This design was run with a modified .lib file in place of the original IHP SG13G2 PDK's. Gate delays, capacitances and power were changed (see the excerpt below), so these are not the results of the original IHP SG13G2. The PDK's .lef, .gds and wire RC files are unchanged.

File: src/rtl/dma_bus_arbiter_if.sv
// Bus-request handshake bundle between the DMA controller / CPU memory port
// and dma_bus_arbiter. The arbiter sits on the slave modport.
// The statistics signals exist only when ARB_GRANT_STATS_EN is defined.
interface dma_bus_arbiter_if;
    logic        BR;
    logic        M2busy;
    logic        BG;
    logic        cpu_stall;
    logic        bus_sel_dma;
    logic [1:0]  arb_state;
    logic        grant_timeout;
`ifdef ARB_GRANT_STATS_EN
    logic [15:0] grant_cycles;
    logic [7:0]  grant_count;
`endif

    // Arbiter side: samples the request and busy lines, drives grant/status.
    modport slave (
        input  BR, M2busy,
        output BG, cpu_stall, bus_sel_dma, arb_state, grant_timeout
`ifdef ARB_GRANT_STATS_EN
        , output grant_cycles, grant_count
`endif
    );

    // Requester/memory side: drives the request and busy lines.
    modport master (
        output BR, M2busy,
        input  BG, cpu_stall, bus_sel_dma, arb_state, grant_timeout
`ifdef ARB_GRANT_STATS_EN
        , input grant_cycles, grant_count
`endif
    );
endinterface

File: src/rtl/dma_bus_arbiter.sv
// dma_bus_arbiter: responder side of the DMA bus-request handshake.
// Drains any in-flight memory access before granting the bus to the DMA,
// holds the CPU off while granted, and enforces a CPU cooldown window
// after each release. Optional grant statistics: ARB_GRANT_STATS_EN.
module dma_bus_arbiter #(
    parameter int MIN_CPU_CYCLES = 4,
    parameter int MAX_GRANT      = 32,
    parameter int CNT_W          = 8
) (
    input  logic          Clk,
    input  logic          Reset,
    dma_bus_arbiter_if.slave bus
);

    typedef enum logic [1:0] {
        IDLE     = 2'd0,
        DRAIN    = 2'd1,
        GRANT    = 2'd2,
        COOLDOWN = 2'd3
    } state_e;

    localparam int              COOL_LOAD_I = (MIN_CPU_CYCLES > 0) ? MIN_CPU_CYCLES - 1 : 0;
    localparam logic [CNT_W-1:0] COOL_LOAD  = CNT_W'(COOL_LOAD_I);
    localparam logic [CNT_W-1:0] MAX_T      = CNT_W'(MAX_GRANT);

    state_e           state_q, state_d;
    // Shared counter: grant age in GRANT, remaining cooldown in COOLDOWN.
    logic [CNT_W-1:0] cnt_q, cnt_d;

    // State and counter registers; reset is immediate, even mid-grant.
    always_ff @(posedge Clk or posedge Reset) begin
        if (Reset) begin
            state_q <= IDLE;
            cnt_q   <= '0;
        end else begin
            state_q <= state_d;
            cnt_q   <= cnt_d;
        end
    end

    // Next-state logic. Ownership only moves while M2busy is low, so BG
    // can never toggle on a cycle where memory was still busy.
    always_comb begin
        state_d = state_q;
        cnt_d   = cnt_q;
        case (state_q)
            IDLE: begin
                if (bus.BR) state_d = DRAIN;
            end
            DRAIN: begin
                if (!bus.BR) begin
                    state_d = IDLE;
                end else if (!bus.M2busy) begin
                    state_d = GRANT;
                    cnt_d   = '0;
                end
            end
            GRANT: begin
                if (cnt_q != '1) cnt_d = cnt_q + 1'b1;
                if (!bus.BR && !bus.M2busy) begin
                    if (MIN_CPU_CYCLES == 0) begin
                        state_d = IDLE;
                        cnt_d   = '0;
                    end else begin
                        state_d = COOLDOWN;
                        cnt_d   = COOL_LOAD;
                    end
                end
            end
            COOLDOWN: begin
                // BR is deliberately ignored; a level-held request is seen
                // again from IDLE once the window expires.
                if (cnt_q == '0) begin
                    state_d = IDLE;
                end else begin
                    cnt_d = cnt_q - 1'b1;
                end
            end
            default: begin
                state_d = IDLE;
                cnt_d   = '0;
            end
        endcase
    end

    // Outputs decode registered state only; no path from BR to BG.
    assign bus.BG            = (state_q == GRANT);
    assign bus.bus_sel_dma   = (state_q == GRANT);
    assign bus.cpu_stall     = (state_q == DRAIN) || (state_q == GRANT);
    assign bus.arb_state     = state_q;
    assign bus.grant_timeout = (state_q == GRANT) && (cnt_q == MAX_T);

`ifdef ARB_GRANT_STATS_EN
    logic [15:0] gcyc_q, gcyc_d;
    logic [7:0]  gent_q, gent_d;

    // Grant statistics: saturating cycle total and wrapping entry count.
    always_comb begin
        gcyc_d = gcyc_q;
        gent_d = gent_q;
        if (state_q == GRANT && gcyc_q != 16'hFFFF) gcyc_d = gcyc_q + 16'd1;
        if (state_q == DRAIN && state_d == GRANT)   gent_d = gent_q + 8'd1;
    end

    // Statistics registers.
    always_ff @(posedge Clk or posedge Reset) begin
        if (Reset) begin
            gcyc_q <= '0;
            gent_q <= '0;
        end else begin
            gcyc_q <= gcyc_d;
            gent_q <= gent_d;
        end
    end

    assign bus.grant_cycles = gcyc_q;
    assign bus.grant_count  = gent_q;
`endif

endmodule

File: src/flat_wrapper.sv
// flat-port wrapper written by rule: the top's interface ports become plain ports
module dma_bus_arbiter_flat 
#(
    parameter int MIN_CPU_CYCLES = 4,
    parameter int MAX_GRANT      = 32,
    parameter int CNT_W          = 8
)
  (Clk, Reset, bus_BR, bus_M2busy, bus_BG, bus_cpu_stall, bus_bus_sel_dma, bus_arb_state, bus_grant_timeout);
  dma_bus_arbiter_if bus_i ();
  input  logic Clk;
  input  logic Reset;
  input wire logic [$bits(bus_i.BR)-1:0] bus_BR;
  input wire logic [$bits(bus_i.M2busy)-1:0] bus_M2busy;
  output wire logic [$bits(bus_i.BG)-1:0] bus_BG;
  output wire logic [$bits(bus_i.cpu_stall)-1:0] bus_cpu_stall;
  output wire logic [$bits(bus_i.bus_sel_dma)-1:0] bus_bus_sel_dma;
  output wire logic [$bits(bus_i.arb_state)-1:0] bus_arb_state;
  output wire logic [$bits(bus_i.grant_timeout)-1:0] bus_grant_timeout;
  assign bus_i.BR = bus_BR;
  assign bus_i.M2busy = bus_M2busy;
  assign bus_BG = bus_i.BG;
  assign bus_cpu_stall = bus_i.cpu_stall;
  assign bus_bus_sel_dma = bus_i.bus_sel_dma;
  assign bus_arb_state = bus_i.arb_state;
  assign bus_grant_timeout = bus_i.grant_timeout;
  dma_bus_arbiter #(.MIN_CPU_CYCLES(MIN_CPU_CYCLES), .MAX_GRANT(MAX_GRANT), .CNT_W(CNT_W)) u_core (.Clk(Clk), .Reset(Reset), .bus(bus_i));
endmodule
File: config.mk
export PLATFORM = ihp-sg13g2
export DESIGN_NAME = dma_bus_arbiter_flat
export DESIGN_NICKNAME = d
export VERILOG_FILES = /design/src/rtl/dma_bus_arbiter_if.sv /design/src/rtl/dma_bus_arbiter.sv /design/src/flat_wrapper.sv
export SDC_FILE = /design/constraint.sdc
export NUM_CORES = 1
export LEC_CHECK = 0
export BUFFER_PORTS_ARGS = -buffer_cell sg13g2_buf_4
export CORE_AREA = 24 24 87 90
export DETAILED_ROUTE_END_ITERATION = 10
export DIE_AREA = 0 0 111 114
export LIB_FILES = /design/modified/sg13g2_stdcell_typ_1p20V_25C.lib
export PLACE_DENSITY_LB_ADDON = 0.25
export SLEW_MARGIN = 25
export SYNTH_ARGS = -nofsm -noshare
export SYNTH_HDL_FRONTEND = slang
export SYNTH_SLANG_ARGS = --single-unit
File: constraint.sdc
create_clock -name Clk -period 1.8 [get_ports Clk]
set_input_delay 0.45 -clock Clk [delete_from_list [all_inputs] [get_ports Clk]]
set_output_delay 0.45 -clock Clk [all_outputs]
set_load 0.05 [all_outputs]
File: ihp-sg13g2_excerpts/config.mk
# Excerpt of ihp-sg13g2/config.mk
# The design's config.mk overrides what is set with ?=.
export DONT_USE_CELLS += \
sg13g2_lgcp_1 \
sg13g2_sighold \
sg13g2_slgcp_1 \
sg13g2_dfrbp_2
export MIN_ROUTING_LAYER    ?= Metal2
export MAX_ROUTING_LAYER    ?= Metal5
File: ihp-sg13g2_excerpts/tech.lef
# Excerpt of ihp-sg13g2/lef/sg13g2_tech.lef
LAYER Metal1
  TYPE ROUTING ;
  DIRECTION HORIZONTAL ;
  PITCH 0.42 ;
  WIDTH 0.16 ;
END Metal1
LAYER Metal2
  TYPE ROUTING ;
  DIRECTION VERTICAL ;
  PITCH 0.48 ;
  WIDTH 0.20 ;
END Metal2
LAYER Metal3
  TYPE ROUTING ;
  DIRECTION HORIZONTAL ;
  PITCH 0.42 ;
  WIDTH 0.20 ;
END Metal3
LAYER Metal4
  TYPE ROUTING ;
  DIRECTION VERTICAL ;
  PITCH 0.48 ;
  WIDTH 0.20 ;
END Metal4
LAYER Metal5
  TYPE ROUTING ;
  DIRECTION HORIZONTAL ;
  PITCH 0.42 ;
  WIDTH 0.20 ;
END Metal5
# Excerpt of ihp-sg13g2/lef/sg13g2_stdcell.lef
SITE CoreSite
  CLASS CORE ;
  SIZE 0.48 BY 3.78 ;
END CoreSite
File: ihp-sg13g2_excerpts/setRC.tcl
# Excerpt of ihp-sg13g2/setRC.tcl
# Resistance in kohm and capacitance in pF, per um of wire. Final timing uses extracted values instead.
set_layer_rc -layer Metal2 -resistance 2.53519E-03 -capacitance 1.69121E-04
set_layer_rc -layer Metal3 -resistance 1.54329E-03 -capacitance 1.82832E-04
set_layer_rc -layer Metal4 -resistance 6.31424E-04 -capacitance 1.66454E-04
set_layer_rc -layer Metal5 -resistance 6.84051E-04 -capacitance 8.57431E-05
set_wire_rc -signal -resistance 2.07259E-03 -capacitance 1.73072E-04
set_wire_rc -clock -resistance 2.48603E-03 -capacitance 1.44812E-04
File: ihp-sg13g2_excerpts/modified/cells.lib
/* modified .lib: these are not the original PDK's values */
/* An excerpt, not the whole library; the values are the modified ones that the flow read. Cells:
   for some kinds of gate, the type with the most total area after synthesis of run 1. Some cells of
   the worst setup path after synthesis of run 1 are included. Some of that path's arcs have their
   delay table, with only the index points near the path's slews and loads. The other tables are
   samples, cut to their first index points. Everything else is left out. */
/* /design/modified/sg13g2_stdcell_typ_1p20V_25C.lib (modified) */
library (sg13g2_stdcell_typ_1p20V_25C) {
  delay_model : table_lookup;
  capacitive_load_unit (1,pf);
  leakage_power_unit : "1pW";
  time_unit : "1ns";
  voltage_unit : "1V";
  nom_voltage : 1.2;
  power_lut_template (POWER_7x7ds1) {
    variable_1 : input_transition_time;
    variable_2 : total_output_net_capacitance;
  }
  lu_table_template (TIMING_DELAY_7x7ds1) {
    variable_1 : input_net_transition;
    variable_2 : total_output_net_capacitance;
  }
  power_lut_template (passive_POWER_7x1ds1) {
    variable_1 : input_transition_time;
  }
  cell (sg13g2_a21o_1) {
    area : 12.7008;
    cell_leakage_power : 185.206;
    pin (X) {
      direction : "output";
      function : "((A1*A2)+B1)";
      timing () {
        related_pin : "A1";
        timing_sense : positive_unate;
        timing_type : combinational;
        cell_rise (TIMING_DELAY_7x7ds1) {
          index_1 ("0.0186, 0.0966");
          index_2 ("0.001, 0.0234, 0.039");
          values ( \
            "0.0783456, 0.146916, 0.189609", \
            "0.113144, 0.181835, 0.224507" \
          );
        }
      }
    }
    pin (A1) {
      direction : "input";
      capacitance : 0.00277193;
    }
    pin (A2) {
      direction : "input";
      capacitance : 0.00286349;
    }
    pin (B1) {
      direction : "input";
      capacitance : 0.00268426;
    }
  }
  cell (sg13g2_and2_1) {
    area : 9.072;
    cell_leakage_power : 200.911;
    pin (X) {
      direction : "output";
      function : "(A*B)";
      timing () {
        related_pin : "A";
        timing_sense : positive_unate;
        timing_type : combinational;
        cell_rise (TIMING_DELAY_7x7ds1) {
          index_1 ("0.0186, 0.0966");
          index_2 ("0.001, 0.0234");
          values ( \
            "0.0616567, 0.125626", \
            "0.0915931, 0.156468" \
          );
        }
      }
    }
    pin (A) {
      direction : "input";
      capacitance : 0.00261884;
    }
    pin (B) {
      direction : "input";
      capacitance : 0.0026122;
    }
  }
  cell (sg13g2_buf_8) {
    area : 23.5872;
    cell_leakage_power : 1136.01;
    pin (X) {
      direction : "output";
      function : "A";
      timing () {
        related_pin : "A";
        timing_sense : positive_unate;
        timing_type : combinational;
        cell_rise (TIMING_DELAY_7x7ds1) {
          index_1 ("0.0186, 0.0966, 0.174");
          index_2 ("0.001, 0.1872, 0.312");
          values ( \
            "0.0486072, 0.111979, 0.150143", \
            "0.0815003, 0.145895, 0.183929", \
            "0.1029, 0.169003, 0.206956" \
          );
        }
      }
    }
    pin (A) {
      direction : "input";
      capacitance : 0.0119064;
    }
  }
  cell (sg13g2_dfrbpq_1) {
    area : 48.9888;
    cell_leakage_power : 791.3;
    pin (Q) {
      direction : "output";
      function : "IQ";
      timing () {
        related_pin : "CLK";
        timing_sense : non_unate;
        timing_type : rising_edge;
        cell_rise (TIMING_DELAY_7x7ds1) {
          index_1 ("0.0186, 0.0966, 0.174");
          index_2 ("0.0648, 0.108, 0.18");
          values ( \
            "0.360314, 0.488224, 0.701343", \
            "0.400871, 0.528866, 0.742121", \
            "0.428184, 0.556139, 0.76931" \
          );
        }
      }
    }
    pin (CLK) {
      direction : "input";
      capacitance : 0.00310204;
      internal_power () {
        rise_power (passive_POWER_7x1ds1) {
          index_1 ("0.0186, 0.0966, 0.174");
          values ( \
            "0.0122619, 0.0118332, 0.0118625" \
          );
        }
      }
    }
    pin (D) {
      direction : "input";
      capacitance : 0.00158997;
    }
    pin (RESET_B) {
      direction : "input";
      capacitance : 0.00569706;
    }
    ff (IQ,IQN) {
      clear : "RESET_B'";
      clocked_on : "CLK";
      next_state : "D";
    }
  }
  cell (sg13g2_inv_1) {
    area : 5.4432;
    cell_leakage_power : 120.336;
    pin (Y) {
      direction : "output";
      function : "!(A)";
      timing () {
        related_pin : "A";
        timing_sense : negative_unate;
        timing_type : combinational;
        cell_rise (TIMING_DELAY_7x7ds1) {
          index_1 ("0.0186, 0.0966");
          index_2 ("0.039, 0.0648, 0.108");
          values ( \
            "0.0756008, 0.117714, 0.188154", \
            "0.101682, 0.143931, 0.214434" \
          );
        }
      }
    }
    pin (A) {
      direction : "input";
      capacitance : 0.0026954;
    }
  }
  cell (sg13g2_mux2_1) {
    area : 18.144;
    cell_leakage_power : 307.924;
    pin (X) {
      direction : "output";
      function : "(!S*A0)+(S*A1)";
      timing () {
        related_pin : "A0";
        timing_sense : positive_unate;
        timing_type : combinational;
        cell_rise (TIMING_DELAY_7x7ds1) {
          index_1 ("0.0186, 0.0966");
          index_2 ("0.001, 0.0234, 0.039");
          values ( \
            "0.0738744, 0.139909, 0.181417", \
            "0.107082, 0.173428, 0.215026" \
          );
        }
      }
    }
    pin (A0) {
      direction : "input";
      capacitance : 0.00339227;
    }
    pin (A1) {
      direction : "input";
      capacitance : 0.00351922;
    }
    pin (S) {
      direction : "input";
      capacitance : 0.00616138;
    }
  }
  cell (sg13g2_nand2_1) {
    area : 7.2576;
    cell_leakage_power : 178.74;
    pin (Y) {
      direction : "output";
      function : "!(A*B)";
    }
    pin (A) {
      direction : "input";
      capacitance : 0.00317452;
    }
    pin (B) {
      direction : "input";
      capacitance : 0.00327593;
    }
  }
  cell (sg13g2_nand2b_1) {
    area : 9.072;
    pin (Y) {
      direction : "output";
      function : "!(!A_N*B)";
      timing () {
        related_pin : "B";
        timing_sense : negative_unate;
        timing_type : combinational;
        cell_fall (TIMING_DELAY_7x7ds1) {
          index_1 ("0.174, 0.3294, 0.6408");
          index_2 ("0.001, 0.0234, 0.039");
          values ( \
            "0.0445013, 0.11731, 0.157498", \
            "0.0554644, 0.147364, 0.192476", \
            "0.0701362, 0.194262, 0.249795" \
          );
        }
      }
    }
    pin (A_N) {
      direction : "input";
      capacitance : 0.0024664;
    }
    pin (B) {
      direction : "input";
      capacitance : 0.00332791;
    }
  }
  cell (sg13g2_nor2_1) {
    area : 7.2576;
    cell_leakage_power : 172.481;
    pin (Y) {
      direction : "output";
      function : "!(A+B)";
      internal_power () {
        related_pin : "B";
        rise_power (POWER_7x7ds1) {
          index_1 ("0.0186, 0.0966");
          index_2 ("0.001, 0.0234, 0.039");
          values ( \
            "0.00135263, 0.00160562, 0.00160714", \
            "0.00130212, 0.00145224, 0.00147375" \
          );
        }
      }
    }
    pin (A) {
      direction : "input";
      capacitance : 0.00282783;
    }
    pin (B) {
      direction : "input";
      capacitance : 0.00271473;
    }
  }
  cell (sg13g2_nor3_1) {
    area : 9.072;
    pin (Y) {
      direction : "output";
      function : "!(A+B+C)";
      timing () {
        related_pin : "C";
        timing_sense : negative_unate;
        timing_type : combinational;
        cell_rise (TIMING_DELAY_7x7ds1) {
          index_1 ("0.0186, 0.0966");
          index_2 ("0.039, 0.0648");
          values ( \
            "0.298313, 0.469739", \
            "0.321077, 0.492973" \
          );
        }
      }
    }
    pin (A) {
      direction : "input";
      capacitance : 0.00280021;
    }
    pin (B) {
      direction : "input";
      capacitance : 0.0028107;
    }
    pin (C) {
      direction : "input";
      capacitance : 0.00269585;
    }
  }
  cell (sg13g2_o21ai_1) {
    area : 9.072;
    cell_leakage_power : 150.702;
    pin (Y) {
      direction : "output";
      function : "!((A1+A2)*B1)";
      timing () {
        related_pin : "A1";
        timing_sense : negative_unate;
        timing_type : combinational;
        cell_rise (TIMING_DELAY_7x7ds1) {
          index_1 ("0.0186, 0.0966, 0.174");
          index_2 ("0.001, 0.0234, 0.039");
          values ( \
            "0.0427786, 0.143121, 0.21183", \
            "0.0610229, 0.16386, 0.23275", \
            "0.0728858, 0.18161, 0.250751" \
          );
        }
      }
      internal_power () {
        related_pin : "B1";
        rise_power (POWER_7x7ds1) {
          index_1 ("0.0186, 0.0966, 0.174");
          index_2 ("0.001, 0.0234, 0.039");
          values ( \
            "0.00198506, 0.00258703, 0.00257809", \
            "0.00180529, 0.00231037, 0.00235605", \
            "0.00197909, 0.00214082, 0.00230064" \
          );
        }
      }
    }
    pin (A1) {
      direction : "input";
      capacitance : 0.00354013;
    }
    pin (A2) {
      direction : "input";
      capacitance : 0.00350763;
    }
    pin (B1) {
      direction : "input";
      capacitance : 0.00337011;
    }
  }
  cell (sg13g2_or4_2) {
    area : 16.3296;
    cell_leakage_power : 341.871;
    pin (X) {
      direction : "output";
      function : "(A+B+C+D)";
      timing () {
        related_pin : "A";
        timing_sense : positive_unate;
        timing_type : combinational;
        cell_rise (TIMING_DELAY_7x7ds1) {
          index_1 ("0.0186, 0.0966, 0.174");
          index_2 ("0.001, 0.0468, 0.078");
          values ( \
            "0.0466289, 0.0920022, 0.118616", \
            "0.0738594, 0.119383, 0.145974", \
            "0.0936822, 0.140286, 0.166705" \
          );
        }
      }
    }
    pin (A) {
      direction : "input";
      capacitance : 0.00305582;
    }
    pin (B) {
      direction : "input";
      capacitance : 0.0029692;
    }
    pin (C) {
      direction : "input";
      capacitance : 0.00293156;
    }
    pin (D) {
      direction : "input";
      capacitance : 0.00282989;
    }
  }
  cell (sg13g2_xor2_1) {
    area : 14.5152;
    cell_leakage_power : 327.126;
    pin (X) {
      direction : "output";
      function : "(A^B)";
      timing () {
        related_pin : "A";
        timing_sense : non_unate;
        timing_type : combinational;
        cell_rise (TIMING_DELAY_7x7ds1) {
          index_1 ("0.0186, 0.0966, 0.174");
          index_2 ("0.001, 0.0234");
          values ( \
            "0.0340612, 0.110587", \
            "0.050657, 0.129785", \
            "0.060813, 0.145945" \
          );
        }
      }
    }
    pin (A) {
      direction : "input";
      capacitance : 0.0053431;
    }
    pin (B) {
      direction : "input";
      capacitance : 0.00477612;
    }
  }
}
# results with the modified .lib
After elaboration in Yosys (flattened, before gate mapping)
Cells that the tools add are included.

word-level totals
  register bits after elaboration = 10

cells by class
  add/sub/neg operators = 2
  eq/ne operators = 13
  mux-type cells = 12
  reductions and logical operators = 10

operators by type and width
  cell                                               count
  two-way mux 8 bit                                  5
  case mux 8 bit (3 select lines)                    1
  two-way mux 2 bit                                  5
  adder 8 x 1 -> 8 bit (second input constant)       1
  == test 8 x 6 -> 1 bit (second input constant)     1
  logical NOT 8 bit                                  1
  != test 2 bit (second input constant)              4
  != test 8 bit (second input constant)              1
  case mux 2 bit (4 select lines)                    1
  subtractor 8 x 1 -> 8 bit (second input constant)  1
  AND reduction 5 bit                                1
  == test 2 bit (second input constant)              2
  != test 2 x 1 -> 1 bit (second input constant)     2
  AND reduction 4 bit                                1
  != test 3 x 1 -> 1 bit (second input constant)     1
  != test 3 bit (second input constant)              1
  nonzero test 3 bit                                 1
  == test 2 x 1 -> 1 bit (second input constant)     1
  logical AND 1 bit                                  2
  logical NOT 1 bit                                  2
  logical NOT 2 bit                                  1
  logical OR 1 bit                                   1

Depth between registers and ports, before layout
Gate-level depths: netlist of run 1.

  depth after elaboration = 4
  gate-level depth with buffers = 6

Worst setup path before layout of run 1
Ideal clock, no wire load.

  kind = reg-to-output
  start point = register u_core.state_q[1], in the netlist u_core.bus.arb_state[1]
  end point = output port bus_grant_timeout
  arrival time = 1.046 ns
  path slack = 0.304 ns
  stages on the path, launching flop included = 5
  path buffers = 0
  cells stage by stage = dfrbpq_1 -> nand2b_1 -> inv_1 -> nand3_1 -> nor3_1

on the way
  longest elaborated chain between the ends = 2

ends and longest elaborated chain
  element                 line                   text
  from (decl)             dma_bus_arbiter.sv:26  state_e state_q, state_d;
  from (signal assigned)  dma_bus_arbiter.sv:36  state_q <= state_d;
  == test 2 bit           n/a
  named net bus_BG        flat_wrapper.sv:14     output wire logic [$bits(bus_i.BG)-1:0] bus_BG;
  logical AND 1 bit       dma_bus_arbiter.sv:91  assign bus.grant_timeout = (state_q == GRANT) && (cnt_q == MAX_T);
  to (decl)               flat_wrapper.sv:18     output wire logic [$bits(bus_i.grant_timeout)-1:0] bus_grant_timeout;

The timed path passes the listed nets, and every way through them passes these cells.

Worst setup path in the final report of run 1
  start point = register u_core.state_q[1], in the netlist u_core.bus.arb_state[1]
  end point = output port bus_grant_timeout

on the way
  longest elaborated chain between the ends = 2

ends and longest elaborated chain
  element            line
  == test 2 bit      dma_bus_arbiter.sv:91
  logical AND 1 bit  dma_bus_arbiter.sv:91

Every way passes these cells.

Use of the excerpt's cells after synthesis of run 1
cells by type
  library cell      count  total area (um^2)
  dfrbpq_1          10     489.9
  o21ai_1           9      81.6
  nor2_1            11     79.8
  and2_1            6      54.4
  mux2_1            3      54.4
  nor3_1            6      54.4
  a21o_1            4      50.8
  or4_2             3      49.0
  inv_1             8      43.5
  nand2_1           5      36.3
  xor2_1            2      29.0
  buf_8             1      23.6
  nand2b_1          2      18.1
  other types (16)  33     390.1
  total             103    1455.1

Cell delays on the worst setup path before layout of run 1
Ideal clock, no wire load.

launch
  kind = reg-to-output
  clock arrival at the launching flip-flop = 0.0000 ns

arcs
  library cell  pins      transitions   slew at the input (ns)  fanout  load capacitance (pF)  cell delay (ns)  output arrival (ns)
  dfrbpq_1      CLK -> Q  rise -> rise  0.0000                  10      0.0782                 0.3904           0.3904
  nand2b_1      B -> Y    rise -> fall  0.3456                  3       0.0082                 0.0865           0.4770
  inv_1         A -> Y    fall -> rise  0.0590                  5       0.0630                 0.1284           0.6054
  nand3_1       C -> Y    rise -> fall  0.1538                  1       0.0026                 0.0626           0.6680
  nor3_1        C -> Y    fall -> rise  0.0403                  1       0.0500                 0.3778           1.0458

at the end point
  arrival time = 1.0458 ns
  required time = 1.3500 ns
  path slack = 0.3042 ns

# results with the modified .lib
==> impl_metrics.tcl, run 1 <==
set metrics [dict create \
    ir_worst_vdd_mv 7.17 \
    grt_pass1_wl_mm 4.54 \
    tap_cells 0 \
    die_area_um2 12700 \
    yosysSeqAreaShare 0.337 \
    htree_levels 1 \
    cp-end-kind "primary output" \
    clk_path_buf_depth 2 \
    fmax_mhz 709 \
    finalCriticalPeriod_ns 1.41 \
    row_count 16 \
    start_util 0.383 \
    clk_pin_slew_ns 0.05 \
    fillers 245 \
    die_y_um 114 \
    rsz0062_at_grt "no" \
    yosys_register_bits 10 \
    cts_resized 0 \
    crit_path_start_kind "register" \
    critPathKind "reg -> out" \
    wl_mm 2.69 \
    finalSetupViolations 0 \
    maxSlewHeadroom 0.919 \
    grtUsagemetal3 0.0475 \
    max_cap_viol_count 0 \
    fin_cells 118 \
    syn_inst 103 \
    drv_slew 0 \
    ys_warn_count 1 \
    hold_class "reg -> reg" \
    syn2layout_area_growth_pct 10.7 \
    worstMarginPinSlew_ns 0.202 \
    grt_pass1_vias 778 \
    dp_hpwl_mm 2.12 \
    grt_overflow 0 \
    netlist_area_um2 1460 \
    r2r_cells 6 \
    regToRegEndpoint "u_core.cnt_q[5]" \
    wire_per_inst_um 22.8 \
    ctsHoldBuffers 0 \
    layout-drive-gt1-share 0.161 \
    die_x_um 111 \
    cp.required_ns 1.35 \
    period_share 0.783 \
    post-route-drc-count 0 \
    place.gp.congestion 0.460 \
    grt_max_degree 9 \
    num_vias 770 \
    antennaDiodeCount 0 \
    crit-reg2reg-launch "u_core.cnt_q[1]" \
    via_per_inst 6.53 \
    cp_max_fo 7 \
    cts_buffers 3 \
    place_area_um2 1580 \
    worstSetupEndpoint "bus_grant_timeout" \
    worstSkewPairLatency_ns 0.15 \
    first_iter_violations 42 \
    netlist_top_cells_area "dfrbpq_1 34%, o21ai_1 5.6%, nor2_1 5.5%, and2_1 3.7%, mux2_1 3.7%" \
    p_leak_nw 312 \
    port_buffers 9 \
    avgSynthCellArea_um2 14.1 \
    dp_cells 115 \
    cts_setup_buffers 0 \
    synth.most_common_cell "nor2_1" \
    core_um2 3800 \
    synth_commonest_cells "11 x nor2_1, 10 x dfrbpq_1, 9 x o21ai_1" \
    cts-root-buf "buf_2" \
    metal2_usage 0.0856 \
    synth_ff_type "dfrbpq_1" \
    antenna_found_initial 0 \
    critPathLaunch "u_core.bus.arb_state[1]" \
    synth_top_area_cell "dfrbpq_1" \
    final_area_um2 1610 \
    cts_tree "built" \
    syn_nets 107 \
    setup_tns_ns 0 \
    finalHoldViolCount 0 \
    synth.distinct_cells 29 \
    skew_ns 0.00327 \
    cts_sinks 10 \
    reg2reg_slack_ns 0.58 \
    track_usage 0.0320 \
    drtPass1Iterations 4 \
    ant_nets 0 \
    synth_top_area_frac 0.337 \
    layout.nets 124 \
    grt-busiest-layer "Metal2" \
    io-pin-count 10 \
    status "complete, no violations" \
    use_metal4 0 \
    critPathArrivalTime_ns 0.96 \
    drv_fanout 0 \
    powerDensity_nw_per_um2 813 \
]
worst min path at each step:
stage / from / end / cells past startpoint
global route: u_core.cnt_q[6] / u_core.cnt_q[7] / 2
CTS: u_core.cnt_q[6] / u_core.cnt_q[7] / 2
finish: u_core.cnt_q[6] / u_core.cnt_q[7] / 2
detailed placement: u_core.cnt_q[6] / u_core.cnt_q[7] / 2
global placement: u_core.cnt_q[6] / u_core.cnt_q[7] / 2
floorplan: u_core.cnt_q[6] / u_core.cnt_q[7] / 2
layout make-up:
class / instances / area (um2) / area share
clock buffers: 3 / 27.2 / 0.0169
inverters: 8 / 43.5 / 0.0270
multi-input cells: 80 / 862 / 0.535
flip-flops and latches: 10 / 490 / 0.304
repair buffers: 17 / 189 / 0.117
registers in the layout (all words and copies together) (netlist names):
name and flops:
u_core.cnt_q 8, u_core.bus.arb_state 2
per-stage QoR:
| step | hold WS, ns | worst slack (ns) | utilization | power, mW |
|---|---|---|---|---|
| 6_report | 0.340 | 0.390 | 0.424 | 1.31 |
| 5_1_grt | 0.359 | 0.291 | 0.424 | 1.41 |
| 4_1_cts | 0.335 | 0.385 | 0.424 | 1.31 |
| 3_5_place_dp | 0.319 | 0.479 | 0.417 | 1.24 |
| 3_3_place_gp | 0.323 | 0.498 | 0.417 | 1.23 |
| 2_1_floorplan | 0.281 | 0.304 | - | 1.07 |
report_power, final:
group | switching, mW | internal (mW) | total [mW]
clock network | 0.0505 | 0.0263 | 0.0772
registers | 0.0718 | 0.471 | 0.542
logic | 0.423 | 0.267 | 0.690
total | 0.545 | 0.763 | 1.31
cell usage in the layout, fill, tap and decap left out, drive strengths merged:
| cell | n |
|---|---|
| and4 | 2 |
| mux4 | 1 |
| nand3 | 4 |
| nor2b | 5 |
| and2 | 6 |
| nand2 | 5 |
| nor3 | 6 |
| nand4 | 2 |
| o21ai | 9 |
| nand2b | 2 |
| nand3b | 1 |
| a22oi | 1 |
| a21o | 4 |
| nor2 | 11 |
| buf | 20 |
| xor2 | 2 |
| dfrbpq | 10 |
| a221oi | 3 |
| nor4 | 3 |
| or4 | 3 |
| inv | 8 |
| mux2 | 3 |
| a21oi | 4 |
| or2 | 2 |
| and3 | 1 |
critical path: stages, from the launching register on:
cell and delay (ns):
dfrbpq_1 0.24, buf_1 0.14, nand2b_1 0.07, inv_1 0.07, nand3_1 0.05, nor3_1 0.09, buf_4 0.14
routing by layer:
| metal | wire length, um | up-vias |
|---|---|---|
| Metal1 | - | 405 |
| Metal2 | 1480 | 351 |
| Metal3 | 1160 | 14 |
| Metal4 | 54 | 0 |
| Metal5 | 0 | - |
cell families (layout without fill, tap and decap cells):
| group | after synthesis | after routing | synth area share |
|---|---|---|---|
| AOI/OAI and AO/OA | 21 | 21 | 0.153 |
| buffers and inverters | 13 | 28 | 0.0711 |
| muxes | 4 | 4 | 0.0636 |
| xor gates and xnor gates | 2 | 2 | 0.0200 |
| DFF | 10 | 10 | 0.337 |
| and+or+nand+nor | 53 | 53 | 0.355 |
Power figures use the tool's default switching activity.
==> run 2, diff against run 1 <==
==> constraint.sdc (replaced) <==
create_clock -name Clk -period 1.2 [get_ports Clk]
set_input_delay 0.3 -clock Clk [delete_from_list [all_inputs] [get_ports Clk]]
set_output_delay 0.3 -clock Clk [all_outputs]
set_load 0.05 [all_outputs]
# results with the modified .lib
==> run 2 against run 1 <==
  * Core utilization grew 2.0 points
  * Cell count grew 5.9%
  * First-iteration DRC count grew 14%
  * Critical path depth shrank 1
  * Clock skew grew 0.0017 ns
  * Routed wire length grew 13%
  * Cell area grew 4.6%
  * Via count grew 4.8%
  * Highest routed layer unchanged
==> impl_metrics.tcl, run 2 (synthesis results as in run 1) <==
set metrics [dict create \
    io-pin-count 10 \
    r2r_cells 5 \
    dp_cells 120 \
    cts-root-buf "buf_2" \
    layout.nets 131 \
    crit_path_start_kind "register" \
    hold_path_depth 2 \
    grtUsagemetal3 0.0514 \
    grt_max_degree 9 \
    die_x_um 111 \
    cts_tree "built" \
    row_count 16 \
    drv_slew 0 \
    antenna_found_initial 0 \
    tap_cells 0 \
    worstMarginPinSlew_ns 0.223 \
    layout-drive-gt1-share 0.192 \
    finalHoldViolCount 0 \
    maxSlewHeadroom 0.911 \
    clk_path_buf_depth 2 \
    cts_sinks 10 \
    critPathKind "reg -> reg" \
    fillers 243 \
    fin_cells 125 \
    wl_mm 3.04 \
    post-route-drc-count 0 \
    period_share 0.969 \
    drtPass1Iterations 4 \
    layout.area.seq_um2 495 \
    start_util 0.383 \
    rsz0062_at_grt "yes" \
    mostFrequentLayoutCells "14 x buf_1, 11 x nor2_1, 9 x o21ai_1" \
    largest_reg_flops 8 \
    hold_class "reg -> reg" \
    ir_worst_vdd_mv 6.17 \
    clk_pin_slew_ns 0.06 \
    total_power_mw 2.05 \
    wire_per_inst_um 24.3 \
    place.gp.congestion 0.471 \
    multi_input_area_um2 869 \
    cp_max_fo 6 \
    fmax_mhz 860 \
    grt-busiest-layer "Metal2" \
    grt_pass1_vias 793 \
    num_vias 807 \
    worstSkewPairLatency_ns 0.15 \
    die_y_um 114 \
    track_usage 0.0348 \
    cp-end-kind "register" \
    dp_hpwl_mm 2.32 \
    finalCriticalPeriod_ns 1.16 \
    skew_ns 0.00498 \
    status "complete, no violations" \
    critPathArrivalTime_ns 1.19 \
    metal2_usage 0.0933 \
    ant_nets 0 \
    htree_levels 1 \
    max_cap_viol_count 0 \
    die_area_um2 12700 \
    grt_overflow 0 \
    cts_buffers 3 \
    cp.required_ns 1.22 \
    syn2layout_area_growth_pct 15.8 \
    powerDensity_nw_per_um2 1210 \
    use_metal4 0 \
    first_iter_violations 48 \
    antennaDiodeCount 0 \
    layout_commonest_cell "buf_1" \
    core_um2 3800 \
    port_buffers 9 \
    drv_fanout 0 \
    finalSetupViolations 0 \
    p_leak_nw 300 \
    largest-register "u_core.cnt_q" \
    grt_pass1_wl_mm 4.83 \
    via_per_inst 6.46 \
]
[run 2: cell count changes in the layout (fill, tap and decap cells not counted)]
cell      change
dfrbpq_1      -3
buf_1         +6
buf_4         -1
nor3_2        +1
dfrbpq_2      +3
nor3_1        -1
buf_2         +1
buf_8         +1
[run 2: power breakdown]
part | total (mW) | switching (mW) | internal [mW]
Clock | 0.119 | 0.0790 | 0.0396
Sequential | 0.818 | 0.102 | 0.715
Combinational | 1.11 | 0.684 | 0.427
[run 2: layout make-up]
cell class | instances | share of cell area
multi-input cells | 80 | 0.516
inverters | 8 | 0.0258
repair buffers | 24 | 0.149
clock buffers | 3 | 0.0161
flip-flops and latches | 10 | 0.294
[run 2: what timing repair did]
| action | 4_1_cts | 5_1_grt |
|---|---|---|
| hold buffers | 0 | 0 |
| endpoints found under the setup margin | 0 | 4 |
| gates resized for setup | 0 | 5 |
| setup buffers | 0 | 2 |
| endpoints found under the hold margin | 0 | 0 |
[run 2: final timing paths]
check / slack [ns] / startpoint / endpoint
hold / removal: 0.34 / u_core.cnt_q[6] / u_core.cnt_q[6]
min in group asynchronous: 0.35 / Reset / u_core.bus.arb_state[0]
hold reg to reg: 0.34 / u_core.cnt_q[6] / u_core.cnt_q[6]
max in group asynchronous: 0.56 / Reset / u_core.cnt_q[3]
setup reg to reg: 0.04 / u_core.cnt_q[0] / u_core.cnt_q[1]
setup / recovery: 0.04 / u_core.cnt_q[0] / u_core.cnt_q[1]
[run 2: layer usage]
metal   routed length [um]  vias up
Metal1                   -      421
Metal2                1750      361
Metal3                1170       25
Metal4                 121        0
Metal5                   0        -
[run 2: per-stage QoR]
step	util	setup WS, ns	instance area, um2	setup TNS [ns]	hold slack, ns
3_3_place_gp	0.428	0.100	1630	0	0.312
2_1_floorplan	-	0.0101	1460	0	0.281
3_5_place_dp	0.428	0.0599	1630	0	0.308
5_1_grt	0.443	-0.0149	1690	-0.0219	0.352
4_1_cts	0.435	0.0157	1650	0	0.339
6_report	0.443	0.0372	1690	0	0.344
[run 2: worst max-delay path, cell delays in order, from the launching register on]
cell and delay, ns:
dfrbpq_1 0.24, and4_2 0.21, and3_1 0.15, and4_2 0.22, or2_2 0.07, mux2_1 0.15
